==> config.mk <==
export PLATFORM = ihp-sg13g2
export DESIGN_NAME = icache_axi_rd_bridge
export DESIGN_NICKNAME = d
export VERILOG_FILES = /design/src/rtl/icache_axi_rd_bridge.sv
export SDC_FILE = /design/constraint.sdc
export NUM_CORES = 1
export LEC_CHECK = 0
export BUFFER_PORTS_ARGS = -buffer_cell sg13g2_buf_2
export CORE_MARGIN = 20
export CORE_UTILIZATION = 32
export DETAILED_ROUTE_END_ITERATION = 8
export PLACE_DENSITY = 0.64
export SYNTH_ARGS = -nofsm -noshare
export SYNTH_HDL_FRONTEND = slang
export SYNTH_SLANG_ARGS = --single-unit
==> constraint.sdc <==
create_clock -name clock -period 2.04 [get_ports clock]
set_input_delay 0.408 -clock clock [delete_from_list [all_inputs] [get_ports clock]]
set_output_delay 0.408 -clock clock [all_outputs]
set_load 0.005 [all_outputs]
==> src/rtl/icache_axi_rd_bridge.sv <==
// I-cache refill responder: one line-read request becomes one 2-beat AXI4 INCR read.
// Optional `ICACHE_BRIDGE_ERR_CHECK_EN` enables the sticky err flag for bad R responses.
module icache_axi_rd_bridge #(
  parameter int         ADDR_W = 32,
  parameter int         DATA_W = 64,
  parameter logic [3:0] AXI_ID = 4'd0
) (
  input  logic              clock,
  input  logic              reset,
  input  logic              rd_req,
  input  logic [ADDR_W-1:0] rd_addr,
  output logic              rd_rdy,
  output logic              ret_valid,
  output logic              ret_last,
  output logic [DATA_W-1:0] ret_data,
  output logic              arvalid,
  input  logic              arready,
  output logic [ADDR_W-1:0] araddr,
  output logic [7:0]        arlen,
  output logic [2:0]        arsize,
  output logic [1:0]        arburst,
  output logic [3:0]        arid,
  input  logic              rvalid,
  output logic              rready,
  input  logic [DATA_W-1:0] rdata,
  input  logic [1:0]        rresp,
  input  logic              rlast,
  input  logic [3:0]        rid,
  output logic              err
);

  typedef enum logic [1:0] {IDLE, ADDR, DATA} state_t;

  state_t state_reg, state_next;
  logic   beat_reg;
  logic   r_fire;

  assign arlen   = 8'd1;
  assign arsize  = 3'd3;
  assign arburst = 2'b01;
  assign arid    = AXI_ID;

  assign r_fire = rvalid && rready;

  always_ff @(posedge clock) begin
    if (reset) state_reg <= IDLE;
    else       state_reg <= state_next;
  end

  // The beat count, not rlast, decides when the burst is over.
  always_comb begin
    state_next = state_reg;
    case (state_reg)
      IDLE:    if (rd_req)              state_next = ADDR;
      ADDR:    if (arready)             state_next = DATA;
      DATA:    if (r_fire && beat_reg)  state_next = IDLE;
      default:                          state_next = IDLE;
    endcase
  end

  always_comb begin
    rd_rdy  = 1'b0;
    arvalid = 1'b0;
    rready  = 1'b0;
    case (state_reg)
      IDLE:    rd_rdy  = 1'b1;
      ADDR:    arvalid = 1'b1;
      DATA:    rready  = 1'b1;
      default: rd_rdy  = 1'b0;
    endcase
  end

  always_ff @(posedge clock) begin
    if (reset) begin
      araddr    <= '0;
      beat_reg  <= 1'b0;
      ret_valid <= 1'b0;
      ret_last  <= 1'b0;
      ret_data  <= '0;
    end else begin
      if (state_reg == IDLE && rd_req)
        araddr <= {rd_addr[ADDR_W-1:4], 4'b0000};
      if (state_reg == ADDR && arready)
        beat_reg <= 1'b0;
      else if (r_fire)
        beat_reg <= ~beat_reg;
      ret_valid <= r_fire;
      ret_last  <= r_fire && beat_reg;
      if (r_fire)
        ret_data <= rdata;
    end
  end

`ifdef ICACHE_BRIDGE_ERR_CHECK_EN
  logic bad_beat;
  logic unused_addr_bits;

  assign bad_beat = (rresp != 2'b00) || (rid != AXI_ID) ||
                    (rlast && !beat_reg) || (!rlast && beat_reg);
  assign unused_addr_bits = ^rd_addr[3:0];

  always_ff @(posedge clock) begin
    if (reset)                   err <= 1'b0;
    else if (r_fire && bad_beat) err <= 1'b1;
  end
`else
  logic unused_inputs;

  assign unused_inputs = ^{rresp, rid, rlast, rd_addr[3:0]};
  assign err = 1'b0;
`endif

endmodule

---- Yosys cells after proc, flatten, opt, wreduce, memory -nomap -nowiden ----
Cells that the tools add are included.
word-level totals
  output and inout bits ................... 119
  latch bits .............................. 0
  memories ................................ 0
  register bits after elaboration ......... 97
  word-level logic and storage cells ...... 26
  RAM bits ................................ 0
  ROM bits ................................ 0
cells by class
  multiplexer cells ....................... 7
  reduce and logical (&&, ||, !) cells .... 7
  $mul .................................... 0
  div/mod/pow operators ................... 0
  equal/unequal tests ..................... 5
  bitwise gates (word level) .............. 1
  add/sub/neg operators ................... 0
  $lt $le $gt $ge ......................... 0
  shift-type cells ........................ 0
operators by type and width
  kind                count
  $mux 2              3
  $ne 2x2->1 const B  3
  $pmux 2 s3          1
  $logic_and 1x1->1   4
  $mux 1              3
  $reduce_and 3->1    1
  $eq 2x1->1 const B  1
  $eq 2x2->1 const B  1
  $logic_not 2->1     1
  $reduce_or 2->1     1
  $not 1->1           1

---- Depth between registers and ports, before layout ----
Gate-level depths: netlist of run 1.
  depth after elaboration ................. 6
  depth in mapped cells ................... 6
  mapped depth without buffers ............ 4

---- Least setup slack after synthesis of run 1 ----
No wires, ideal clock.
  kind .................................... input to register
  from .................................... input rvalid
  to ...................................... register ret_data[20]
  path buffers ............................ 3
  data arrival time ....................... 0.855 ns
  setup slack ............................. 1.059 ns
  data required time ...................... 1.914 ns
  cell stages on the path ................. 6
  cell sequence ........................... buf_8 > nand3b_1 > buf_4 > buf_2 > nand2_1 > a21oi_1
on the way
  cells in the longest elaborated chain, start to end .. 1
ends and longest elaborated chain
  what                  RTL line  RTL
  from (decl)           23        input logic rvalid,
  $logic_and 1x1->1     43        assign r_fire = rvalid && rready;
  to (signal assigned)  90        ret_data <= rdata;
  to (decl)             15        output logic [DATA_W-1:0] ret_data,
No other way between the ends.
A chain may end at the register's enable or synchronous reset.

---- Worst setup path after layout of run 1 ----
  from .................................... register state_reg[1]
  to ...................................... output rd_rdy
on the way
  cells in the longest elaborated chain, start to end .. 2
ends and longest elaborated chain
  what                    RTL line  RTL
  from (decl)             34        state_t state_reg, state_next;
  from (signal assigned)  47        else state_reg <= state_next;
  $logic_not 2->1         65        case (state_reg)
  $mux 1                  65
  to (decl)               12        output logic rd_rdy,
No other way between the ends.

==> results of run 1 <==
[cells by family (layout without fill, tap and decap cells)]
family	after synthesis	count (layout)	synth area share, %
AOI/OAI and AO/OA	123	123	13.6
buffers and inverters	72	297	11.0
DFF	97	97	57.7
muxes	1	1	0.220
other	2	119	0.176
and+or+nand+nor	169	169	17.3
[cells in the final DEF, fill, tap and decap left out]
cell	netlist	final
sg13g2_tielo	1	18
sg13g2_nor3_1	3	3
sg13g2_or2_1	1	1
sg13g2_tiehi	1	101
sg13g2_nor2_1	2	2
sg13g2_inv_1	3	18
sg13g2_nand2b_2	1	1
sg13g2_buf_1	36	62
sg13g2_dfrbpq_1	97	97
sg13g2_buf_16	7	16
sg13g2_mux2_1	1	1
sg13g2_nand2_1	67	67
sg13g2_nand3b_1	1	1
sg13g2_or2_2	1	1
sg13g2_inv_4	2	2
sg13g2_nor4_1	1	1
sg13g2_buf_4	3	1
sg13g2_buf_8	4	1
sg13g2_a21oi_1	95	95
sg13g2_buf_2	17	197
sg13g2_o21ai_1	28	28
sg13g2_nand3_1	92	92
[worst reg2reg max path: stages, from the launching register on]
cell and delay (ns):
sg13g2_dfrbpq_1 0.25, sg13g2_nand2b_2 0.13, sg13g2_inv_4 0.06, sg13g2_buf_2 0.13
sg13g2_buf_1 0.16, sg13g2_buf_1 0.20, sg13g2_nand3_1 0.12, sg13g2_a21oi_1 0.09
[cell usage after synthesis (all sizes together)]
library cell  number
dfrbpq            97
a21oi             95
nand3             92
buf               67
nand2             67
o21ai             28
inv                5
nor3               3
nor2               2
or2                2
mux2               1
nand2b             1
nand3b             1
nor4               1
tiehi              1
tielo              1
[power by group through the flow]
| stage | Sequential [mW] | Combinational [mW] | Clock [mW] |
|---|---|---|---|
| final | 2.67 | 0.301 | 1.79 |
| after floorplan | 2.69 | 0.198 | 0 |
| after detailed placement | 2.69 | 0.298 | 0 |
| after global routing | 2.67 | 0.340 | 1.90 |
| after global placement | 2.69 | 0.296 | 0 |
| after CTS | 2.67 | 0.299 | 1.83 |
[layout make-up]
type	instances	area, sq um
Tie cell	119	864
Timing Repair Buffer	260	2250
Sequential cell	97	4750
Clock buffer	17	749
Multi-Input combinational cell	293	2550
Clock inverter	15	81.6
Inverter	5	38.1
Fill cell	1529	13500
[stage by stage]
stage	utilization [%]	total power [mW]	hold WS, ns
after global placement	42.2	2.99	0.284
final	45.6	4.76	0.278
after CTS	45.6	4.80	0.258
after detailed placement	42.2	2.99	0.289
after floorplan	-	2.89	0.283
after global routing	45.6	4.92	0.247
[worst min-delay path by stage]
stage	startpoint	to	slack, ns	depth (start not counted)
floorplan	ret_data[50]	ret_data[50]	0.28	2
CTS	rdata[61]	ret_data[61]	0.26	3
finish	rdata[35]	ret_data[35]	0.28	3
global placement	ret_data[46]	ret_data[46]	0.28	2
global route	rdata[61]	ret_data[61]	0.25	3
detailed placement	ret_data[6]	ret_data[6]	0.29	2
[layer usage]
layer / track usage [%] / vias up / part of all wire, % / wire length (um)
Metal3: 11.8 / 14 / 49 / 9660
Metal4: 0 / 0 / 0.21 / 41
Metal5: 0 / - / 0 / 0
Metal1: - / 2205 / - / -
Metal2: 15.2 / 1737 / 51 / 10100
==> summary.txt, run 1 <==
Status
  • Result of the run: complete, but fails checks
  • Failing checks: fanout limit

Setup path
  • Cell-by-cell trace of the critical path: or2_2 > inv_4 > buf_1 > buf_2
  • Critical Path Max Stage Delay: 0.23 ns
  • Largest fanout on the critical path: 7
  • Worst flop-to-flop path startpoint: state_reg[1]
  • Crit path capture: rd_rdy
  • Cell family with the largest share of critical-path delay: buffers and inverters
  • Startpoint Class: flip-flop
  • Data arrival, critical path: 1.05 ns
  • Required time reported for the critical path endpoint: 1.63 ns
  • Depth of the critical timing path with buffers and inverters included: 4
  • Crit path from: state_reg[1]
  • FF-to-FF setup slack: 0.77 ns
  • R2R cell count: 7
  • Category of the critical setup timing path: flip-flop to primary output
  • Cell type of the slowest stage on the worst timing path: sg13g2_dfrbpq_1
  • Terminus of the critical flop-to-flop path: ret_data[16]
  • Element type at the critical path end: primary output
  • Buf/Inv on CP: 3

Place
  • IO buf count: 193
  • Placed inst area: 0.0105 sq mm
  • Gpl congestion: 0.582
  • Dpl cells: 774
  • Total half-perimeter wirelength after legalization and detailed placement: 16.4 mm
  • Placement Setup Slack: 0.659 ns

Power
  • Proportion of total power due to net switching: 16.5%
  • Clk network pwr share: 37.6%
  • Leakage power of the design: 897 nW
  • Gate power share: 6.3%
  • Power density of the placed cells: 422 mW/mm^2
  • Design internal power: 3.97 mW
  • Power share of the sequential group: 56.1%
  • VDD IR max: 4.54 mV
  • Net switching power: 0.785 mW

Final layout
  • Number of diodes added for antenna fixing: 0
  • Area growth from synthesis to final layout: 37.2%
  • Ratio of cells with drive above 1 in the final layout: 27.2%
  • Cell area after layout: 0.0113 sq mm
  • Number of nets in the layout: 901
  • Post-layout instance count excluding filler cells: 806
  • Flip-flop count of the largest register after layout: 64

Drt
  • Number of search-and-repair iterations in the first detailed-routing pass: 4
  • Number of DRC markers after the initial detailed-route iteration: 97
  • Via count: 3956
  • # DRC: 0
  • Via density per instance: 4.91
  • Antenna viol nets, final: 0
  • Aggregate routed wire length: 19.8 mm
  • Average wire per cell in the routed design: 24.6 um

Global routing
  • Global routing usage summed across all routing layers: 6.66%
  • Initial antenna violation count: 0
  • GRT overflow: 0
  • Number of global-route vias before repair: 4276
  • Largest net degree at the start of global routing: 17
  • Wire length of the first global-routing pass: 29.5 mm

Die
  • # IOs: 227
  • Core area: 0.0248 sq mm
  • Width of the die: 200 um
  • Tapcells: 0
  • Effective utilization at floorplan: 33.2%
  • Floorplan die area: 0.0401 sq mm
  • Die boundary height: 200 um
  • FP Rows: 41

Clock network
  • Post-CTS setup buffer count: 0
  • Clock transition at the registers of the reported paths: 0.03 ns
  • Clock tree from TritonCTS: done
  • Maximum level of the CTS H-tree: 4
  • Buffer depth of the longest clock path: 2
  • Post_cts resized: 0
  • Hold_buf cts: 0
  • Clk sinks: 97
  • Cts bufs inserted: 17
  • Clk root buf: sg13g2_buf_8
  • Skew-Pair Late Insertion Delay: 0.30 ns

Yosys
  • Dominant cell type by area after synthesis: sg13g2_dfrbpq_1
  • Mean post-synth cell area: 17.7 sq um
  • Number of warning messages in the yosys log: 1
  • Share of synthesized area occupied by flip-flops and latches: 57.7%
  • Distinct cell type count of the synthesized netlist: 22
  • Portion of synthesized cell area occupied by the leading cell type: 57.7%
  • Gate Count Post-Synth: 464
  • Syn Std Cell Area: 0.00823 sq mm
  • Flops & latches, synth: 97
  • Largest cells by area after synthesis: sg13g2_dfrbpq_1, sg13g2_a21oi_1, sg13g2_nand3_1

STA
  • Setup total negative slack: 0 ns
  • Final worst path period share: 71.3%
  • Count of pins over their slew limit: 0
  • Finish-stage setup viols: 0
  • RSZ-0062 raised after global routing: false
  • Least setup slack across all paths after layout: 0.585 ns
  • Worst Skew: 0.00466 ns
  • Transition at the pin with the smallest max-transition slack: 0.184 ns
  • Relative max-transition margin: 92.7%
  • Upper clock frequency limit: 687 MHz
  • Tmin final: 1.46 ns
  • Number of max-fanout violations in the final report: 1
  • Hold Fails Final Rpt: 0

Hold path
  • Worst Hold Class: primary input to flip-flop

Job
  • Maximum Capacitance Violations: 0
Note: power is estimated with default switching activity, not from simulation.
==> run 2, diff against run 1 <==
==> constraint.sdc (replaced) <==
create_clock -name clock -period 1.35 [get_ports clock]
set_input_delay 0.27 -clock clock [delete_from_list [all_inputs] [get_ports clock]]
set_output_delay 0.27 -clock clock [all_outputs]
set_load 0.005 [all_outputs]
==> summary.txt, run 2 (synthesized netlist as in run 1, its figures left out) <==
Status
  • Failing checks: fanout limit
  • Result of the run: complete, but fails checks

Setup path
  • Cell type with the highest occurrence count on the critical path: sg13g2_buf_2
  • Buf/Inv on CP: 3
  • R2R cell count: 6
  • Element type at the critical path end: primary output
  • Critical Path Max Stage Delay: 0.21 ns
  • Cell family with the largest share of critical-path delay: buffers and inverters
  • Depth of the critical timing path with buffers and inverters included: 4
  • Cell-by-cell trace of the critical path: or2_2 > inv_4 > buf_2 > buf_2
  • Category of the critical setup timing path: flip-flop to primary output
  • Startpoint Class: flip-flop
  • Required time reported for the critical path endpoint: 1.08 ns
  • Cell type of the slowest stage on the worst timing path: sg13g2_dfrbpq_2
  • Largest fanout on the critical path: 8
  • Data arrival, critical path: 0.96 ns

Die
  • Floorplan die area: 0.0401 sq mm
  • # IOs: 227
  • FP Rows: 41
  • Width of the die: 200 um
  • Core area: 0.0248 sq mm
  • Die boundary height: 200 um
  • Tapcells: 0
  • Effective utilization at floorplan: 33.2%

Power
  • Overall Power: 7.20 mW
  • VDD IR max: 14.9 mV
  • Leakage power of the design: 896 nW
  • Power density of the placed cells: 634 mW/mm^2

STA
  • Final worst path period share: 91.1%
  • Transition at the pin with the smallest max-transition slack: 0.189 ns
  • Least setup slack across all paths after layout: 0.120 ns
  • Relative max-transition margin: 92.5%
  • RSZ-0062 raised after global routing: false
  • Hold Fails Final Rpt: 0
  • Tmin final: 1.23 ns
  • Minimum hold slack: 0.137 ns
  • Number of max-fanout violations in the final report: 1
  • Count of pins over their slew limit: 0
  • Setup total negative slack: 0 ns
  • Worst Skew: 0.0153 ns
  • Finish-stage setup viols: 0
  • Upper clock frequency limit: 813 MHz

Clock network
  • Clock tree from TritonCTS: done
  • Skew-Pair Late Insertion Delay: 0.30 ns
  • Clock transition at the registers of the reported paths: 0.03 ns
  • Buffer depth of the longest clock path: 2
  • Clk root buf: sg13g2_buf_8
  • Hold_buf cts: 0
  • Clk sinks: 97
  • Cts bufs inserted: 17
  • Maximum level of the CTS H-tree: 4

Final layout
  • Most common library cell in the layout ignoring fill and taps: sg13g2_buf_2
  • Number of diodes added for antenna fixing: 0
  • Flip-flop count of the largest register after layout: 64
  • Area growth from synthesis to final layout: 37.9%
  • Register cell area after layout: 0.00475 sq mm
  • Number of nets in the layout: 906
  • Commonest cells after routing, fill and taps aside: sg13g2_buf_2, sg13g2_tiehi, sg13g2_dfrbpq_1, sg13g2_a21oi_1, sg13g2_nand3_1
  • Ratio of cells with drive above 1 in the final layout: 27.9%
  • Area used by multi-input combinational logic: 0.00255 sq mm
  • Fill cell instance count of the final layout: 1516

Global routing
  • Initial antenna violation count: 0
  • GRT overflow: 0
  • Number of global-route vias before repair: 4289
  • Wire length of the first global-routing pass: 29.1 mm
  • Largest net degree at the start of global routing: 17
  • Global routing usage summed across all routing layers: 6.61%

Drt
  • Number of search-and-repair iterations in the first detailed-routing pass: 4
  • Antenna viol nets, final: 0
  • Via count: 4017
  • Via density per instance: 4.95
  • Aggregate routed wire length: 20.2 mm
  • Number of DRC markers after the initial detailed-route iteration: 193
  • # DRC: 0
  • Average wire per cell in the routed design: 24.9 um

Place
  • Placement Setup Slack: 0.159 ns
  • IO buf count: 193
  • Total half-perimeter wirelength after legalization and detailed placement: 16.6 mm
  • Gpl congestion: 0.583

Hold path
  • Worst Hold Class: primary input to flip-flop
  • Cells on Worst Hold Path: 2

Job
  • Maximum Capacitance Violations: 0
## run 2: cell count changes in the layout (fill, tap and decap cells not counted), sizes merged
cell,delta
buf,+5
## run 2: final timing paths
kind              slack, ns           end    startpoint
setup / recovery       0.12        rd_rdy  state_reg[1]
hold / removal         0.14  state_reg[1]         reset
setup reg to reg       0.27    araddr[31]  state_reg[1]
hold reg to reg        0.29  ret_data[57]  ret_data[57]
## run 2: layout make-up
cell class	count	area share (%)
clock buffers	17	6.60
clock inverters	15	0.719
inverters	5	0.336
multi-input cells	293	22.5
flip-flops and latches	97	41.9
tie cells	119	7.61
repair buffers	265	20.3
## run 2: repair_timing
action,CTS,global route
resized for setup,1,2
pin swaps,0,1
endpoints found under the setup margin,1,2
setup buffers,0,2
## run 2: worst reg2reg max path, stage delays in order, from the launching register on
cell and delay [ns]:
sg13g2_dfrbpq_2 0.21, sg13g2_or2_2 0.17, sg13g2_buf_1 0.08, sg13g2_buf_1 0.10
sg13g2_buf_1 0.16, sg13g2_o21ai_1 0.14, sg13g2_a21oi_1 0.09
## run 2: per-layer routing
| layer | track usage, % | wire [um] |
|---|---|---|
| Metal2 | 14.8 | 10100 |
| Metal3 | 11.8 | 9940 |
| Metal4 | 0.0891 | 140 |
| Metal5 | 0 | 0 |
## run 2: power breakdown
group	total, mW	internal (mW)	switching, mW
sequential	4.04	4.01	0.0303
combinational	0.466	0.199	0.267
clock	2.70	1.81	0.889
total	7.20	6.01	1.19
## run 2: metrics by stage
step,cells,instance area [sq um],utilization [%]
floorplan,581,9080,-
global placement,777,10500,42.4
detailed placement,777,10500,42.4
CTS,809,11300,45.7
global route,811,11300,45.8
finish,811,11300,45.8
==> run 3, diff against run 2 <==
--- a/config.mk
+++ b/config.mk
@@ -6,10 +6,12 @@
 export NUM_CORES = 1
 export LEC_CHECK = 0
 export BUFFER_PORTS_ARGS = -buffer_cell sg13g2_buf_2
+export CELL_PAD_IN_SITES_DETAIL_PLACEMENT = 1
+export CELL_PAD_IN_SITES_GLOBAL_PLACEMENT = 1
 export CORE_MARGIN = 20
 export CORE_UTILIZATION = 32
 export DETAILED_ROUTE_END_ITERATION = 8
-export PLACE_DENSITY = 0.64
+export PLACE_DENSITY = 0.78
 export SYNTH_ARGS = -nofsm -noshare
 export SYNTH_HDL_FRONTEND = slang
 export SYNTH_SLANG_ARGS = --single-unit
==> summary.txt, run 3 (synthesized netlist as in run 1, its figures left out) <==
Die
  • Width of the die: 200 um
  • # IOs: 227
  • Tapcells: 0
  • FP Rows: 41
  • Effective utilization at floorplan: 33.2%
  • Die boundary height: 200 um
  • Core area: 0.0248 sq mm
  • Floorplan die area: 0.0401 sq mm

Global routing
  • Wire length of the first global-routing pass: 33.7 mm
  • Initial antenna violation count: 0
  • Number of global-route vias before repair: 4658
  • GRT overflow: 0
  • Global routing usage summed across all routing layers: 7.53%
  • Largest net degree at the start of global routing: 17

Place
  • Gpl congestion: 0.587
  • Placement Setup Slack: 0.189 ns
  • Total half-perimeter wirelength after legalization and detailed placement: 19.0 mm
  • IO buf count: 193

Final layout
  • Ratio of cells with drive above 1 in the final layout: 27.2%
  • Commonest cells after routing, fill and taps aside: sg13g2_buf_2, sg13g2_tiehi, sg13g2_dfrbpq_1, sg13g2_a21oi_1, sg13g2_nand3_1
  • Most common library cell in the layout ignoring fill and taps: sg13g2_buf_2
  • Area growth from synthesis to final layout: 37.8%
  • Number of diodes added for antenna fixing: 0
  • Flip-flop count of the largest register after layout: 64
  • Number of nets in the layout: 907

STA
  • Relative max-transition margin: 91.3%
  • Transition at the pin with the smallest max-transition slack: 0.219 ns
  • Number of max-fanout violations in the final report: 1
  • Worst Skew: 0.00189 ns
  • Upper clock frequency limit: 845 MHz
  • RSZ-0062 raised after global routing: false
  • Final worst path period share: 87.6%
  • Tmin final: 1.18 ns
  • Hold Fails Final Rpt: 0
  • Setup total negative slack: 0 ns
  • Least setup slack across all paths after layout: 0.167 ns
  • Count of pins over their slew limit: 0
  • Finish-stage setup viols: 0

Status
  • Failing checks: fanout limit
  • Result of the run: complete, but fails checks

Clock network
  • Hold_buf cts: 0
  • Clk sinks: 97
  • Maximum level of the CTS H-tree: 4
  • Cts bufs inserted: 17
  • Skew-Pair Late Insertion Delay: 0.30 ns
  • Clk root buf: sg13g2_buf_8
  • Post-CTS setup buffer count: 0
  • Clock tree from TritonCTS: done
  • Buffer depth of the longest clock path: 2
  • Clock transition at the registers of the reported paths: 0.03 ns
  • Post_cts resized: 0

Drt
  • Number of DRC markers after the initial detailed-route iteration: 170
  • Via density per instance: 5.15
  • Antenna viol nets, final: 0
  • # DRC: 0
  • Average wire per cell in the routed design: 27.9 um
  • Aggregate routed wire length: 22.7 mm
  • Number of search-and-repair iterations in the first detailed-routing pass: 4
  • Via count: 4180

Hold path
  • Worst Hold Class: primary input to flip-flop

Power
  • Power density of the placed cells: 637 mW/mm^2
  • VDD IR max: 6.58 mV
  • Leakage power of the design: 820 nW

Setup path
  • Required time reported for the critical path endpoint: 1.08 ns
  • Element type at the critical path end: primary output
  • Data arrival, critical path: 0.91 ns
  • Startpoint Class: flip-flop
  • Category of the critical setup timing path: flip-flop to primary output
  • Largest fanout on the critical path: 7

Job
  • Maximum Capacitance Violations: 0
run 3: cell types whose count changed in the layout (fill, tap and decap cells not counted):
cell             before  now
sg13g2_dfrbpq_1      96   97
sg13g2_buf_8          2    1
sg13g2_buf_2        203  199
sg13g2_dfrbpq_2       1    0
sg13g2_buf_1         61   66
sg13g2_buf_4          0    1
run 3: final timing paths:
check	start	endpoint	slack (ns)	cells past startpoint
worst max-delay path	state_reg[1]	rd_rdy	0.17	3
worst min-delay path	rdata[57]	ret_data[57]	0.14	3
worst max register to register	state_reg[1]	araddr[30]	0.20	5
worst min register to register	ret_data[58]	ret_data[58]	0.29	2
run 3: area by class of cell:
type | instances | area [sq um]
clock buffer | 17 | 749
clock inverter | 15 | 81.6
fill | 1788 | 13400
inverter | 5 | 38.1
multi-input combinational | 293 | 2550
sequential | 97 | 4750
tie | 119 | 864
timing repair buffer | 266 | 2300
run 3: critical path, cell delays in order, from the launching register on:
cell             delay, ns
sg13g2_dfrbpq_1       0.23
sg13g2_or2_2          0.23
sg13g2_inv_4          0.07
sg13g2_buf_2          0.09
run 3: routing by layer:
layer	global-route usage (%)	routed length [um]
Metal5	0	0
Metal3	12.2	10200
Metal2	18.6	12200
Metal4	0	217
run 3: power breakdown:
part	internal (mW)	switching (mW)
clock network	1.81	0.903
registers	4.00	0.0338
logic	0.196	0.280
run 3: through the flow:
stage / hold WS, ns / instance area [sq um] / utilization, % / total power, mW / std cells
2_1_floorplan: 0.283 / 9080 / - / 4.37 / 581
3_3_place_gp: 0.286 / 10500 / 42.4 / 4.52 / 780
3_5_place_dp: 0.292 / 10500 / 42.4 / 4.54 / 780
4_1_cts: 0.125 / 11300 / 45.8 / 7.28 / 812
5_1_grt: 0.121 / 11300 / 45.8 / 7.46 / 812
6_report: 0.143 / 11300 / 45.8 / 7.23 / 812
